File: config.mk
export PLATFORM = asap7
export DESIGN_NAME = alu_ctrl_fsm_flat
export DESIGN_NICKNAME = d
export VERILOG_FILES = /design/src/rtl/alu_ctrl_fsm_if.sv /design/src/rtl/alu_ctrl_fsm.sv /design/src/flat_wrapper.sv
export SDC_FILE = /design/constraint.sdc
export NUM_CORES = 1
export LEC_CHECK = 0
export BUFFER_PORTS_ARGS = -buffer_cell BUFx2_ASAP7_75t_R
export CORE_UTILIZATION = 45
export CORNER = WC
export CTS_CLUSTER_DIAMETER = 30
export DETAILED_ROUTE_END_ITERATION = 16
export PLACE_DENSITY = 0.71
export SYNTH_ARGS = -nofsm -noshare
export SYNTH_HDL_FRONTEND = slang
export SYNTH_SLANG_ARGS = --single-unit
File: constraint.sdc
# times in ps, capacitances in fF
create_clock -name clk -period 560 [get_ports clk]
set_input_delay 56 -clock clk [delete_from_list [all_inputs] [get_ports clk]]
set_output_delay 56 -clock clk [all_outputs]
set_load 5 [all_outputs]
File: src/rtl/alu_ctrl_fsm_if.sv
// Bus between the ALU control sequencer and its surroundings: fetch handshake,
// register-file read/write ports, ALU issue port, flags and status.
interface alu_ctrl_fsm_if #(
    parameter int DATA_W = 16,
    parameter int RA_W   = 3
);
    logic              instr_valid;
    logic [DATA_W-1:0] instr;
    logic              instr_ready;

    logic [RA_W-1:0]   rf_ra_a;
    logic [RA_W-1:0]   rf_ra_b;
    logic [DATA_W-1:0] rf_rd_a;
    logic [DATA_W-1:0] rf_rd_b;

    logic              alu_enable;
    logic [4:0]        alu_op;
    logic [DATA_W-1:0] alu_a;
    logic [DATA_W-1:0] alu_b;
    logic [DATA_W-1:0] alu_result;

    logic              rf_we;
    logic [RA_W-1:0]   rf_wa;
    logic [DATA_W-1:0] rf_wd;

    logic              flag_z;
    logic              flag_n;
    logic              branch_taken;
    logic [DATA_W-1:0] branch_off;
    logic              busy;
    logic              halted;

    // The sequencer drives the ALU and register file.
    modport master (
        input  instr_valid, instr, rf_rd_a, rf_rd_b, alu_result,
        output instr_ready, rf_ra_a, rf_ra_b, alu_enable, alu_op, alu_a, alu_b,
               rf_we, rf_wa, rf_wd, flag_z, flag_n, branch_taken, branch_off,
               busy, halted
    );

    modport slave (
        output instr_valid, instr, rf_rd_a, rf_rd_b, alu_result,
        input  instr_ready, rf_ra_a, rf_ra_b, alu_enable, alu_op, alu_a, alu_b,
               rf_we, rf_wa, rf_wd, flag_z, flag_n, branch_taken, branch_off,
               busy, halted
    );
endinterface

File: src/rtl/alu_ctrl_fsm.sv
// Multi-cycle ALU control sequencer: IDLE -> DECODE -> EXEC -> WB, one
// instruction per four cycles, with a sticky HALT state.
module alu_ctrl_fsm #(
    parameter int DATA_W = 16,
    parameter int RA_W   = 3
) (
    input  logic            clk,
    input  logic            reset_n,
    alu_ctrl_fsm_if.master  bus
);
    typedef enum logic [2:0] {IDLE, DECODE, EXEC, WB, HALT} state_t;

    localparam logic [4:0] OP_CMP  = 5'b01000;
    localparam logic [4:0] OP_BEQ  = 5'b01001;
    localparam logic [4:0] OP_BNE  = 5'b01010;
    localparam logic [4:0] OP_HALT = 5'b11111;

    state_t            state;
    logic [DATA_W-1:0] instr_q;
    logic [DATA_W-1:0] result_q;
    logic [4:0]        opcode;
    logic [4:0]        op_in;
    logic [RA_W-1:0]   rd_q;
    logic              branch_cond;

    assign opcode = instr_q[15:11];
    assign op_in  = bus.instr[15:11];
    assign rd_q   = instr_q[10:8];

    function automatic logic is_branch(input logic [4:0] op);
        return (op == OP_BEQ) || (op == OP_BNE);
    endfunction

    // ALU ops 00000..00111 and CMP update flags; MOV and branches leave them alone.
    function automatic logic is_flag_op(input logic [4:0] op);
        return op <= OP_CMP;
    endfunction

    function automatic logic is_wb_op(input logic [4:0] op);
        return (op < OP_CMP) || ((op > OP_BNE) && (op != OP_HALT));
    endfunction

    assign branch_cond = (opcode == OP_BEQ) ? (result_q == '0) : (result_q != '0);

    assign bus.instr_ready = (state == IDLE);
    assign bus.busy        = (state != IDLE);
    assign bus.halted      = (state == HALT);

    always_ff @(posedge clk or negedge reset_n) begin
        // NOTE: every register, including the datapath captures, is reset so an
        // aborted instruction leaves nothing behind.
        if (!reset_n) begin
            state            <= IDLE;
            instr_q          <= '0;
            result_q         <= '0;
            bus.rf_ra_a      <= '0;
            bus.rf_ra_b      <= '0;
            bus.alu_enable   <= 1'b0;
            bus.alu_op       <= '0;
            bus.alu_a        <= '0;
            bus.alu_b        <= '0;
            bus.rf_we        <= 1'b0;
            bus.rf_wa        <= '0;
            bus.rf_wd        <= '0;
            bus.flag_z       <= 1'b0;
            bus.flag_n       <= 1'b0;
            bus.branch_taken <= 1'b0;
            bus.branch_off   <= '0;
        end else begin
            // NOTE: non-blocking everywhere; the pulse defaults below are simply
            // overridden by a later assignment in the WB branch.
            bus.rf_we        <= 1'b0;
            bus.rf_wa        <= '0;
            bus.rf_wd        <= '0;
            bus.branch_taken <= 1'b0;
            bus.branch_off   <= '0;

            case (state)
                IDLE: begin
                    if (bus.instr_valid) begin
                        instr_q <= bus.instr;
                        // Branches compare rd against rs1.
                        bus.rf_ra_a <= is_branch(op_in) ? bus.instr[10:8] : bus.instr[7:5];
                        bus.rf_ra_b <= is_branch(op_in) ? bus.instr[7:5]  : bus.instr[4:2];
                        state       <= DECODE;
                    end
                end
                DECODE: begin
                    bus.rf_ra_a <= '0;
                    bus.rf_ra_b <= '0;
                    if (opcode == OP_HALT) begin
                        state <= HALT;
                    end else begin
                        bus.alu_enable <= 1'b1;
                        bus.alu_op     <= opcode;
                        bus.alu_a      <= bus.rf_rd_a;
                        bus.alu_b      <= bus.rf_rd_b;
                        state          <= EXEC;
                    end
                end
                EXEC: begin
                    result_q <= bus.alu_result;
                    if (is_flag_op(opcode)) begin
                        bus.flag_z <= (bus.alu_result == '0);
                        bus.flag_n <= bus.alu_result[DATA_W-1];
                    end
                    bus.alu_enable <= 1'b0;
                    bus.alu_op     <= '0;
                    bus.alu_a      <= '0;
                    bus.alu_b      <= '0;
                    state          <= WB;
                end
                WB: begin
                    if (is_wb_op(opcode)) begin
                        bus.rf_we <= 1'b1;
                        bus.rf_wa <= rd_q;
                        bus.rf_wd <= result_q;
                    end else if (is_branch(opcode) && branch_cond) begin
                        bus.branch_taken <= 1'b1;
                        bus.branch_off   <= {{(DATA_W-5){instr_q[4]}}, instr_q[4:0]};
                    end
                    state <= IDLE;
                end
                HALT:    state <= HALT;
                default: state <= IDLE;
            endcase
        end
    end
endmodule

File: src/flat_wrapper.sv
// flat-port wrapper written by rule: the top's interface ports become plain ports
module alu_ctrl_fsm_flat 
#(
    parameter int DATA_W = 16,
    parameter int RA_W   = 3
)
  (clk, reset_n, bus_instr_valid, bus_instr, bus_rf_rd_a, bus_rf_rd_b, bus_alu_result, bus_instr_ready, bus_rf_ra_a, bus_rf_ra_b, bus_alu_enable, bus_alu_op, bus_alu_a, bus_alu_b, bus_rf_we, bus_rf_wa, bus_rf_wd, bus_flag_z, bus_flag_n, bus_branch_taken, bus_branch_off, bus_busy, bus_halted);
  alu_ctrl_fsm_if #(.DATA_W(DATA_W), .RA_W(RA_W)) bus_i ();
  input  logic clk;
  input  logic reset_n;
  input wire logic [$bits(bus_i.instr_valid)-1:0] bus_instr_valid;
  input wire logic [$bits(bus_i.instr)-1:0] bus_instr;
  input wire logic [$bits(bus_i.rf_rd_a)-1:0] bus_rf_rd_a;
  input wire logic [$bits(bus_i.rf_rd_b)-1:0] bus_rf_rd_b;
  input wire logic [$bits(bus_i.alu_result)-1:0] bus_alu_result;
  output wire logic [$bits(bus_i.instr_ready)-1:0] bus_instr_ready;
  output wire logic [$bits(bus_i.rf_ra_a)-1:0] bus_rf_ra_a;
  output wire logic [$bits(bus_i.rf_ra_b)-1:0] bus_rf_ra_b;
  output wire logic [$bits(bus_i.alu_enable)-1:0] bus_alu_enable;
  output wire logic [$bits(bus_i.alu_op)-1:0] bus_alu_op;
  output wire logic [$bits(bus_i.alu_a)-1:0] bus_alu_a;
  output wire logic [$bits(bus_i.alu_b)-1:0] bus_alu_b;
  output wire logic [$bits(bus_i.rf_we)-1:0] bus_rf_we;
  output wire logic [$bits(bus_i.rf_wa)-1:0] bus_rf_wa;
  output wire logic [$bits(bus_i.rf_wd)-1:0] bus_rf_wd;
  output wire logic [$bits(bus_i.flag_z)-1:0] bus_flag_z;
  output wire logic [$bits(bus_i.flag_n)-1:0] bus_flag_n;
  output wire logic [$bits(bus_i.branch_taken)-1:0] bus_branch_taken;
  output wire logic [$bits(bus_i.branch_off)-1:0] bus_branch_off;
  output wire logic [$bits(bus_i.busy)-1:0] bus_busy;
  output wire logic [$bits(bus_i.halted)-1:0] bus_halted;
  assign bus_i.instr_valid = bus_instr_valid;
  assign bus_i.instr = bus_instr;
  assign bus_i.rf_rd_a = bus_rf_rd_a;
  assign bus_i.rf_rd_b = bus_rf_rd_b;
  assign bus_i.alu_result = bus_alu_result;
  assign bus_instr_ready = bus_i.instr_ready;
  assign bus_rf_ra_a = bus_i.rf_ra_a;
  assign bus_rf_ra_b = bus_i.rf_ra_b;
  assign bus_alu_enable = bus_i.alu_enable;
  assign bus_alu_op = bus_i.alu_op;
  assign bus_alu_a = bus_i.alu_a;
  assign bus_alu_b = bus_i.alu_b;
  assign bus_rf_we = bus_i.rf_we;
  assign bus_rf_wa = bus_i.rf_wa;
  assign bus_rf_wd = bus_i.rf_wd;
  assign bus_flag_z = bus_i.flag_z;
  assign bus_flag_n = bus_i.flag_n;
  assign bus_branch_taken = bus_i.branch_taken;
  assign bus_branch_off = bus_i.branch_off;
  assign bus_busy = bus_i.busy;
  assign bus_halted = bus_i.halted;
  alu_ctrl_fsm #(.DATA_W(DATA_W), .RA_W(RA_W)) u_core (.clk(clk), .reset_n(reset_n), .bus(bus_i));
endmodule
Yosys cells after proc, flatten, opt, wreduce, memory -nomap -nowiden:

Cells that the tools add are included.

* bits in writable memories: 0
* bits in read-only memories: 0
* output and inout port bits: 86
* register bits after elaboration: 118
* word-level logic and storage cells: 77
* latch bits: 0
* memories kept: 0
* input bits: 67

* magnitude comparators: 3
* bitwise gates (word level): 0
* equality and inequality tests: 12
* reduce and logical (&&, ||, !) cells: 16
* shifts and indexed selects: 0
* multiply operators: 0
* add/sub/neg operators: 0
* divide/modulo/power cells: 0
* mux-type cells: 30

Operator list (count)
* 16-bit two-way mux: 7
* 16-bit one-hot mux with 2 select lines: 2
* 16-bit zero test: 2
* 3-bit two-way mux: 8
* 5-bit by 4-bit equality test with 1-bit output (second input constant): 4
* 16-bit nonzero test: 1
* 3-bit one-hot mux with 2 select lines: 2
* 3-bit one-hot mux with 4 select lines: 1
* 5-bit one-hot mux with 2 select lines: 1
* 2-bit AND reduction: 4
* 1-bit two-way mux: 7
* 3-bit by 2-bit equality test with 1-bit output (second input constant): 2
* 5-bit equality test (second input constant): 1
* 5-bit by 4-bit greater-than comparator with 1-bit output (second input constant): 1
* 5-bit by 4-bit less-or-equal comparator with 1-bit output (second input constant): 1
* 5-bit by 4-bit < comparator with 1-bit output (second input constant): 1
* 5-bit two-way mux: 1
* 5-bit != test (second input constant): 1
* 2-bit != test (second input constant): 2
* 2-bit nonzero test: 2
* 3-bit by 1-bit equality test with 1-bit output (second input constant): 1
* 3-bit equality test (second input constant): 1
* 3-bit zero test: 1
* 1-bit logical OR: 3
* 3 further kinds: 4

Depth between registers and ports, before layout:

Gate-level depths: netlist of the first run.

* depth in word-level cells: 6
* mapped depth: 7
* mapped depth without buffers: 5

Worst setup path before layout of the first run:

OpenSTA, ideal clock, no wires.

* path kind: reg-to-reg
* start: register u_core.instr_q[15]
* end: register u_core.bus.alu_a[15] (netlist name)
* library setup time: 33.0 ps
* path buffers: 3
* cell stages (with the launch flop): 8
* clock period less this slack: 431.0 ps
* data required time: 527.0 ps
* arrival time: 398.0 ps
* slack: 129.0 ps
* path through: DFFASRHQNx1 BUFx6f OR5x1 AND3x1 OAI21x1 BUFx6f AO32x1 BUFx3

* cells in the longest elaborated chain, start to end: 3

Ends and longest elaborated chain
* start: declaration: line alu_ctrl_fsm.sv:19 `logic [DATA_W-1:0] instr_q;`
* start signal: assignment: line alu_ctrl_fsm.sv:81 `instr_q <= bus.instr;`
* 5-bit equality test: line alu_ctrl_fsm.sv:91 `if (opcode == OP_HALT) begin`
* 2-bit != test (no source line)
* 2-bit AND reduction (no source line)

Every way passes these cells.
A chain may end at the register's enable or synchronous reset.

Worst setup path in the final report of the first run:

* start: register u_core.state[2]
* end: output bus_halted

* cells in the longest elaborated chain, start to end: 1

Ends and longest elaborated chain
* start: declaration: line alu_ctrl_fsm.sv:18 `state_t state;`
* start signal: assignment: line alu_ctrl_fsm.sv:53 `state <= IDLE;`
* start signal: assignment: line alu_ctrl_fsm.sv:85 `state <= DECODE;`
* start signal: assignment: line alu_ctrl_fsm.sv:92 `state <= HALT;`
* 3-bit equality test: line alu_ctrl_fsm.sv:47 `assign bus.halted = (state == HALT);`
* end: declaration: line flat_wrapper.sv:31 `output wire logic [$bits(bus_i.halted)-1:0] bus_halted;`

Every way passes these cells.

==> results.cfg, run 1 <==
[logic_synthesis]
syn-cell-area_sq_um = 67.87
seq_area_frac_synth_pct = 58.09
yosys.area.top_type = DFFASRHQNx1
ys_top_cells_by_area = DFFASRHQNx1 (58%), NOR2x1 (6.7%), AO32x1 (6.0%)
ys_ff_latch = 104
avgSynthCellArea_sq_um = 0.1515
yosysMostFrequentCell = DFFASRHQNx1
synth.distinct_cells = 29
synth_top_area_share_pct = 58.09
synthFlopType = DFFASRHQNx1
synth_common_cells = DFFASRHQNx1 (104), INVx1 (86), NOR2x1 (52), BUFx2 (36), AO32x1 (35)
ys_async_sr_fraction_pct = 100.0
synthCells = 448
ys_warn_count = 1

[clocking]
clock_path_buffers = 2
postCtsHoldBufs = 60
cts_buffers = 9
clock_latency_ps = 98
cts.clk_slew.worst_paths_ps = 47
cts_resized = 0
cts_setup_buffers = 0
root_buffer = BUFx4
clock_sinks = 104
tritoncts = done
htree_levels = 3

[global_routing]
grt_pass1_vias = 4710
grt_max_degree = 60
grt_overflow = 0
grt.total_usage_pct = 8.541
grt_pass1_wl_um = 2260

[timing]
tns_ps = 0
drv_slew = 0
rsz0062_at_grt = false
fin_crit_sh_pct = 79.57
slew_headroom_pct = 20.44
clock_skew_ps = 8.186
setup_ws_ps = 114.4
finalSetupViolCount = 0
min_period_ps = 445.6
timing.fmax_mhz = 2244
worstMarginPinSlew_ps = 254.6
hold_viol = 0

[placed_design]
gp_congestion = 0.5332
place_area_sq_um = 80.99
portBuffers = 152
hpwl_um = 1026
place_ws_ps = 129.7

[cells_and_area]
nets = 782
area_delta_synth_final_pct = 28.25
multiInputGateArea_sq_um = 18.62
regArea_sq_um = 39.42
diodes = 0
n_fill_cell = 757
fin_util_pct = 58.70
drive_gt1_share_pct = 37.22
design_area_sq_um = 87.04

[setup_path]
cp_max_fo = 10
cp-end-kind = output pin
crit_arrival_ps = 390
required_ps = 504
cp_slowest_cell = DFFASRHQNx1
crit_buf_inv = 2
crit_family = flip-flops
crit_chain = INVx1 -> AND3x1 -> BUFx2
crit_type = reg -> out
cp-start-kind = flip-flop
max_stage_delay_ps = 143

[run]
maxCapViolations = 0

[pwr]
power.switching_w = 0.0003123
p_total_w = 0.0007161
ir_drop_mv = 2.304
p_per_area_mw_per_mm2 = 8228
power_frac_comb_pct = 49.2
leakagePower_nw = 789.0
seqPwrFrac_pct = 38.8
netSwitchingFraction_pct = 43.60
power.share.clock_pct = 12.0
internal_power_w = 0.0004031

[drt]
wl_per_cell_um = 1.737
ant_nets = 0
vias = 4929
drt-initial-drc-count = 133
routed_wl_um = 1407
via_per_inst = 6.085
drc = 0
firstDrtPassIters = 3

[floorplanning]
core-area_sq_um = 148.3
num_io_pins = 153
die_h_um = 14.28
fp.dieW_um = 14.28
dieArea_sq_um = 203.9
floorplan.initialDensity_pct = 45.77
num_rows = 45

[run_status]
status = finished, final reports clean

[hold_path]
hp-class = in -> async
-- stage by stage --
stage               hold slack, ps  std cells
floorplan                    27.75        551
global placement             84.71        732
detailed placement           84.71        732
CTS                          5.433        808
global route               0.01436        810
finish                       2.469        810
-- routing by layer --
metal	vias to the layer above	wire, um	global-route usage [%]
M1	1842	-	-
M2	2640	474	17.40
M3	345	709	17.36
M4	102	125	3.193
M5	0	98	4.026
M6	0	0	0
M7	-	0	0
-- cells by family (layout without fill, tap and decap cells) --
group           count (synthesis)  in the layout  synth area share [%]
xor+xnor                        1              1                0.2363
compound gates                 86             86                 14.03
simple gates                   98             98                 13.17
other cells                     1            104               0.06445
flops                         104            104                 58.09
buf+inv                       158            327                 14.41
-- registers in the layout, summed over array words and instances, names as in the netlist, 5 cells and up --
name / count
u_core.bus.alu_b: 16
u_core.bus.rf_wd: 16
u_core.bus.alu_a: 16
u_core.result_q: 16
u_core.bus.branch_off: 5
u_core.instr_q: 13
u_core.bus.alu_op: 5
-- cells in the final DEF (no fill, tap or decap), types with 5 or more instances in the layout --
cell         instances
BUFx2              221
BUFx4               10
NOR2x1              52
AO32x1              35
INVx1               86
DFFASRHQNx1        104
AND3x1               7
OA21x2               7
AO221x1              6
AND2x2              13
AO21x1              28
TIEHIx1            104
AND5x1               5
-- power groups by stage --
| stage | Clock [W] | Sequential [W] | Combinational [W] |
|---|---|---|---|
| floorplan | 0 | 0.000275 | 0.000332 |
| global route | 0.0000934 | 0.000281 | 0.000369 |
| CTS | 0.0000876 | 0.000278 | 0.000353 |
| global placement | 0 | 0.000281 | 0.000341 |
| detailed placement | 0 | 0.000282 | 0.000346 |
| finish | 0.0000861 | 0.000278 | 0.000352 |
-- area by class of cell --
| class | count | area share [%] |
|---|---|---|
| tie | 104 | 5.226 |
| timing repair buffer | 224 | 18.91 |
| inverter | 87 | 4.405 |
| clock buffer | 10 | 1.139 |
| multi-input combinational | 185 | 21.39 |
| clock inverter | 6 | 0.6198 |
| tap | 90 | 3.015 |
| sequential | 104 | 45.29 |
-- path summary, 6_finish.rpt --
| path | from | slack (ps) | depth (start not counted) | end |
|---|---|---|---|---|
| min in group clk | bus_rf_rd_a[8] | 9 | 3 | u_core.bus.alu_a[8] |
| worst min register to register | u_core.bus.alu_op[4] | 85 | 1 | u_core.bus.alu_op[4] |
| max in group asynchronous | reset_n | 364 | 3 | u_core.bus.alu_b[0] |
| worst max register to register | u_core.state[2] | 117 | 4 | u_core.instr_q[9] |
| worst max-delay path | u_core.state[2] | 114 | 3 | bus_halted |
| worst min-delay path | reset_n | 2 | 2 | u_core.bus.alu_a[6] |
-- worst reg2reg max path: cells and delay by family, from the launching register on --
family,cells,stage delay [ps]
DFF,1,139
buffers and inverters,1,110
and+or+nand+nor,3,189
Note: power is estimated with default switching activity, not from simulation.
==> inputs of run 2 (changes only) <==
--- a/config.mk
+++ b/config.mk
@@ -5,12 +5,13 @@
 export SDC_FILE = /design/constraint.sdc
 export NUM_CORES = 1
 export LEC_CHECK = 0
+export ABC_AREA = 1
 export BUFFER_PORTS_ARGS = -buffer_cell BUFx2_ASAP7_75t_R
 export CORE_UTILIZATION = 45
 export CORNER = WC
 export CTS_CLUSTER_DIAMETER = 30
 export DETAILED_ROUTE_END_ITERATION = 16
-export PLACE_DENSITY = 0.71
+export PLACE_DENSITY = 0.74
 export SYNTH_ARGS = -nofsm -noshare
 export SYNTH_HDL_FRONTEND = slang
 export SYNTH_SLANG_ARGS = --single-unit
==> constraint.sdc (replaced) <==
# times in ps, capacitances in fF
create_clock -name clk -period 390 [get_ports clk]
set_input_delay 39 -clock clk [delete_from_list [all_inputs] [get_ports clk]]
set_output_delay 39 -clock clk [all_outputs]
set_load 5 [all_outputs]
==> run 2 against run 1 <==
Against the previous run: largest power group unchanged; combinational power is 72% higher; count of clock-buffer cells in the layout is 1 higher; final cell count is 18% higher; total power is 60% higher.
==> results.cfg, run 2 <==
[run_status]
status = finished, final reports clean

[clocking]
cts_buffers = 9
cts.clk_slew.worst_paths_ps = 46
clock_sinks = 104
clock_latency_ps = 97
tritoncts = done
root_buffer = BUFx4
clock_path_buffers = 2
htree_levels = 3

[hold_path]
worstHoldPathCells = 4
hp-class = in -> reg
hold_end = u_core.instr_q[0]
min_from = bus_instr[0]

[setup_path]
cp-start-kind = flip-flop
crit_arrival_ps = 446
crit_chain = INVx1 -> BUFx2 -> AND3x1 -> AND2x6 -> BUFx3 -> NAND2x1 -> OAI21x1
required_ps = 454
crit_family = simple AND/OR/NAND/NOR gates
crit_buf_inv = 3
cp-end-kind = flip-flop
reg2reg_slack_ps = 8
crit_type = reg -> reg
max_stage_delay_ps = 100
cp_max_fo = 12
r2r_end = u_core.bus.alu_a[2]
r2r-start = u_core.state[0]
reg2reg_depth = 7
cp_slowest_cell = DFFASRHQNx1

[logic_synthesis]
syn-cell-area_sq_um = 71.56
synthCells = 465
synth_common_cells = DFFASRHQNx1 (104), INVx1 (90), NAND2x1 (52), NOR2x1 (45), OAI21x1 (44)
synthAdderAreaFrac_pct = 0
synth_comb_area_leader = simple AND/OR/NAND/NOR gates
ys_ff_latch = 104
synth_compound_gate_area_share_pct = 13.65
synthXorXnorAreaFrac_pct = 0.2241
yosysMostFrequentCell = DFFASRHQNx1
synth_top_area_share_pct = 55.09
synth.distinct_cells = 27
seq_area_frac_synth_pct = 55.09
synthSimpleGateAreaFrac_pct = 20.13
ys_async_sr_fraction_pct = 100.0
yosys.area.top_type = DFFASRHQNx1
avgSynthCellArea_sq_um = 0.1539
ys_top_cells_by_area = DFFASRHQNx1 (55%), OAI21x1 (7.2%), NAND2x1 (6.4%)
ys_warn_count = 1
synthFlopType = DFFASRHQNx1

[cells_and_area]
area_delta_synth_final_pct = 40.24
n_fill_cell = 758
design_area_sq_um = 100.4
mostFrequentLayoutCells = BUFx2 (298), DFFASRHQNx1 (104), TIEHIx1 (104)
nets = 927
drive_gt1_share_pct = 39.65
final_common_cell = BUFx2
diodes = 0

[timing]
timing.fmax_mhz = 2616
min_period_ps = 382.3
clock_skew_ps = 7.668
finalSetupViolCount = 0
rsz0062_at_grt = true
fin_crit_sh_pct = 98.03
hold_viol = 0
worstMarginPinSlew_ps = 178.1
slew_headroom_pct = 44.34
drv_slew = 0

[drt]
drc = 0
drt-initial-drc-count = 81
firstDrtPassIters = 4
wl_per_cell_um = 1.624
vias = 5401
routed_wl_um = 1554
via_per_inst = 5.644
ant_nets = 0

[floorplanning]
num_rows = 46
dieArea_sq_um = 213.5
core-area_sq_um = 156.3
num_io_pins = 153
fp.dieW_um = 14.61
die_h_um = 14.61
floorplan.initialDensity_pct = 45.79

[pwr]
p_per_area_mw_per_mm2 = 11390
ir_drop_mv = 4.059
leakagePower_nw = 975.3
p_total_w = 0.001143

[global_routing]
grt_max_degree = 43
grt_pass1_vias = 5392
grt_pass1_wl_um = 2570
grt_overflow = 0
grt.total_usage_pct = 9.282

[placed_design]
portBuffers = 152
hpwl_um = 1080
place_area_sq_um = 88.63
gp_congestion = 0.5813

[run]
maxCapViolations = 0
run 2: cell types whose count changed in the layout (fill, tap and decap cells not counted), moves of 5 or more:
cell	previous run	this run
NAND2x1	3	52
BUFx6f	1	7
BUFx3	2	8
AND5x1	5	0
AND3x1	7	12
NOR2x1	52	45
BUFx2	221	298
OAI21x1	4	44
AND2x2	13	2
AO32x1	35	0
AO221x1	6	0
OA21x2	7	1
NOR3x1	0	24
run 2: power by group:
group / switching (W) / internal [W] / total [W]
clock network: 0.0000794 / 0.0000412 / 0.000121
registers: 0.0000748 / 0.000344 / 0.000419
logic: 0.000371 / 0.000232 / 0.000604
run 2: area by class of cell:
class | instances | area, sq um | area share, %
clock inverter | 5 | 0.3937 | 0.3923
timing repair buffer | 314 | 23.72 | 23.64
inverter | 93 | 4.155 | 4.141
sequential | 104 | 39.42 | 39.29
multi-input combinational | 234 | 24.36 | 24.28
clock buffer | 11 | 1.064 | 1.061
tie | 104 | 4.549 | 4.533
tap | 92 | 2.683 | 2.673
run 2: kinds of logic after synthesis:
kind of cell              Yosys count
and+or+nand+nor                   143
buffers and inverters             126
DFF                               104
AOI/OAI and AO/OA                  90
xor gates and xnor gates            1
other                               1
run 2: tightest hold or removal path: cells and delay by family:
family	cells	cell delay (ps)
buffers and inverters	3	75
AO/OA/AOI/OAI	1	30
run 2: how the worst max path moves through the flow:
stage,startpoint,end,depth (start not counted)
global placement,u_core.instr_q[12],u_core.bus.alu_op[2],6
CTS,u_core.state[0],bus_halted,4
floorplan,u_core.instr_q[15],u_core.bus.alu_a[14],7
global route,u_core.state[0],u_core.bus.alu_op[0],7
finish,u_core.state[0],u_core.bus.alu_a[2],7
detailed placement,u_core.instr_q[14],u_core.bus.alu_a[7],6
run 2: through the flow:
stage	std cells	hold slack [ps]	setup TNS (ps)	worst slack [ps]	util (%)
after floorplan	568	10.75	0	12.74	-
after global placement	803	75.98	0	29.37	56.72
after detailed placement	803	76.59	0	21.75	56.72
after CTS	955	14.04	0	2.392	64.06
after global routing	957	8.579	-41.48	-4.484	64.22
final	957	17.56	0	7.700	64.22
run 2: layer usage:
layer  global-route usage, %  routed length, um  vias to the layer above
M1                         -                  -                     2104
M2                     20.33                548                     2852
M3                     18.66                764                      354
M4                     2.543                153                       91
M5                     3.995                 88                        0
M6                         0                  0                        0
M7                         0                  0                        -
run 2: repair_timing:
item,CTS,global route
hold buffers,133,0
endpoints found under the hold margin,112,0
setup endpoints to repair,3,30
pin swaps,1,1
setup buffers,4,2
==> inputs of run 3 (changes only) <==
--- a/config.mk
+++ b/config.mk
@@ -7,11 +7,13 @@
 export LEC_CHECK = 0
 export ABC_AREA = 1
 export BUFFER_PORTS_ARGS = -buffer_cell BUFx2_ASAP7_75t_R
-export CORE_UTILIZATION = 45
+export CELL_PAD_IN_SITES_DETAIL_PLACEMENT = 0
+export CELL_PAD_IN_SITES_GLOBAL_PLACEMENT = 1
+export CORE_UTILIZATION = 38
 export CORNER = WC
 export CTS_CLUSTER_DIAMETER = 30
 export DETAILED_ROUTE_END_ITERATION = 16
-export PLACE_DENSITY = 0.74
+export PLACE_DENSITY_LB_ADDON = 0.1
 export SYNTH_ARGS = -nofsm -noshare
 export SYNTH_HDL_FRONTEND = slang
 export SYNTH_SLANG_ARGS = --single-unit
==> run 3 against run 2 <==
Against the previous run: wire length is 3.2% lower; clock power is 14% higher; register-to-register slack better by 7 ps; utilization is 9.9 points lower; count of clock-buffer cells in the layout is 1 higher; sequential power is 1% lower; critical path type unchanged; highest routed layer unchanged; sequential cell count stayed put.
==> results.cfg, run 3 (synthesis results as in run 2) <==
[global_routing]
grt_max_degree = 47
grt_pass1_vias = 5312
grt_overflow = 0
grt_pass1_wl_um = 2462
grt.total_usage_pct = 7.584

[drt]
routed_wl_um = 1505
drc = 0
vias = 5241
ant_nets = 0
via_per_inst = 5.471
firstDrtPassIters = 4
wl_per_cell_um = 1.571
drt-initial-drc-count = 88

[cells_and_area]
mostFrequentLayoutCells = BUFx2 (292), DFFASRHQNx1 (104), TIEHIx1 (104)
n_fill_cell = 1042
regArea_sq_um = 39.42
nets = 920
drive_gt1_share_pct = 39.28
area_delta_synth_final_pct = 39.98
final_common_cell = BUFx2
multiInputGateArea_sq_um = 24.33
final_cells = 958
fin_util_pct = 54.31
diodes = 0

[timing]
clock_skew_ps = 6.724
rsz0062_at_grt = false
hold_viol = 0
timing.fmax_mhz = 2668
finalSetupViolCount = 0
tns_ps = 0
worstMarginPinSlew_ps = 190.0
min_period_ps = 374.8
fin_crit_sh_pct = 96.11
drv_slew = 0
slew_headroom_pct = 40.61

[floorplanning]
dieArea_sq_um = 247.2
num_io_pins = 153
num_rows = 50
floorplan.initialDensity_pct = 38.80
fp.dieW_um = 15.72
core-area_sq_um = 184.4
die_h_um = 15.72

[clocking]
clock_latency_ps = 96
tritoncts = done
cts_buffers = 9
htree_levels = 3
root_buffer = BUFx4
clock_path_buffers = 2
cts.clk_slew.worst_paths_ps = 44
clock_sinks = 104

[setup_path]
cp-start-kind = flip-flop
crit_type = reg -> reg
required_ps = 455
cp_max_fo = 19
r2r-start = u_core.instr_q[15]
cp-end-kind = flip-flop
startpoint = u_core.instr_q[15]
crit_arrival_ps = 440

[pwr]
leakagePower_nw = 964.8
p_total_w = 0.001148
ir_drop_mv = 3.509
p_per_area_mw_per_mm2 = 11460

[hold_path]
hp-class = in -> async

[placed_design]
gp_congestion = 0.5647
portBuffers = 152
hpwl_um = 1088
dpl.cell_count = 809

[run]
maxCapViolations = 0

[run_status]
status = finished, final reports clean
## run 3: layer usage
layer  vias up  wire length [um]  global-route usage [%]
M2        2801               591                   17.29
M6           0                 0                       0
M5           0                74                   2.921
M7           -                 0                       0
M3         264               708                   14.78
M1        2090                 -                       -
M4          86               129                   2.363
## run 3: metrics by stage
stage | instance area [sq um] | hold slack [ps] | setup slack, ps
final | 100.2 | 3.917 | 15.17
after global routing | 100.2 | 2.051 | 1.934
after CTS | 100.1 | 5.593 | 7.199
after detailed placement | 88.62 | 64.51 | 14.32
after global placement | 88.62 | 63.82 | 22.22
after floorplan | 76.06 | 10.75 | 12.74
## run 3: final timing paths
kind | endpoint | slack [ps] | depth (start not counted)
setup / recovery | u_core.bus.alu_a[1] | 15 | 6
hold / removal | u_core.bus.alu_op[4] | 4 | 3
setup reg to reg | u_core.bus.alu_a[1] | 15 | 6
hold reg to reg | u_core.bus.alu_a[4] | 81 | 1
max in group asynchronous | u_core.instr_q[4] | 315 | 3
min in group clk | u_core.state[0] | 16 | 3
## run 3: timing repair
item,in CTS,in global routing
endpoints found under the hold margin,95,0
hold buffers,131,0
pin swaps,0,0
resized for setup,0,5
setup buffers,2,0
setup endpoints to repair,2,20
## run 3: layout make-up
cell class	count	share of cell area (%)
clock buffer	12	1.470
clock inverter	4	0.3057
inverter	93	4.163
multi-input combinational	234	24.29
sequential	104	39.36
tap	100	2.911
tie	104	4.541
timing repair buffer	307	22.95
## run 3: power by group
part | total (W) | switching (W) | internal [W]
sequential | 0.000415 | 0.0000709 | 0.000344
combinational | 0.000595 | 0.000369 | 0.000225
clock | 0.000138 | 0.0000800 | 0.0000582
## run 3: worst max-delay path, stage by stage, from the launching register on
cell and delay [ps]:
DFFASRHQNx1 119, INVx4 25, AND3x2 49, NAND2x1 23, AO21x2 50, BUFx6f 44
OAI21x1 25
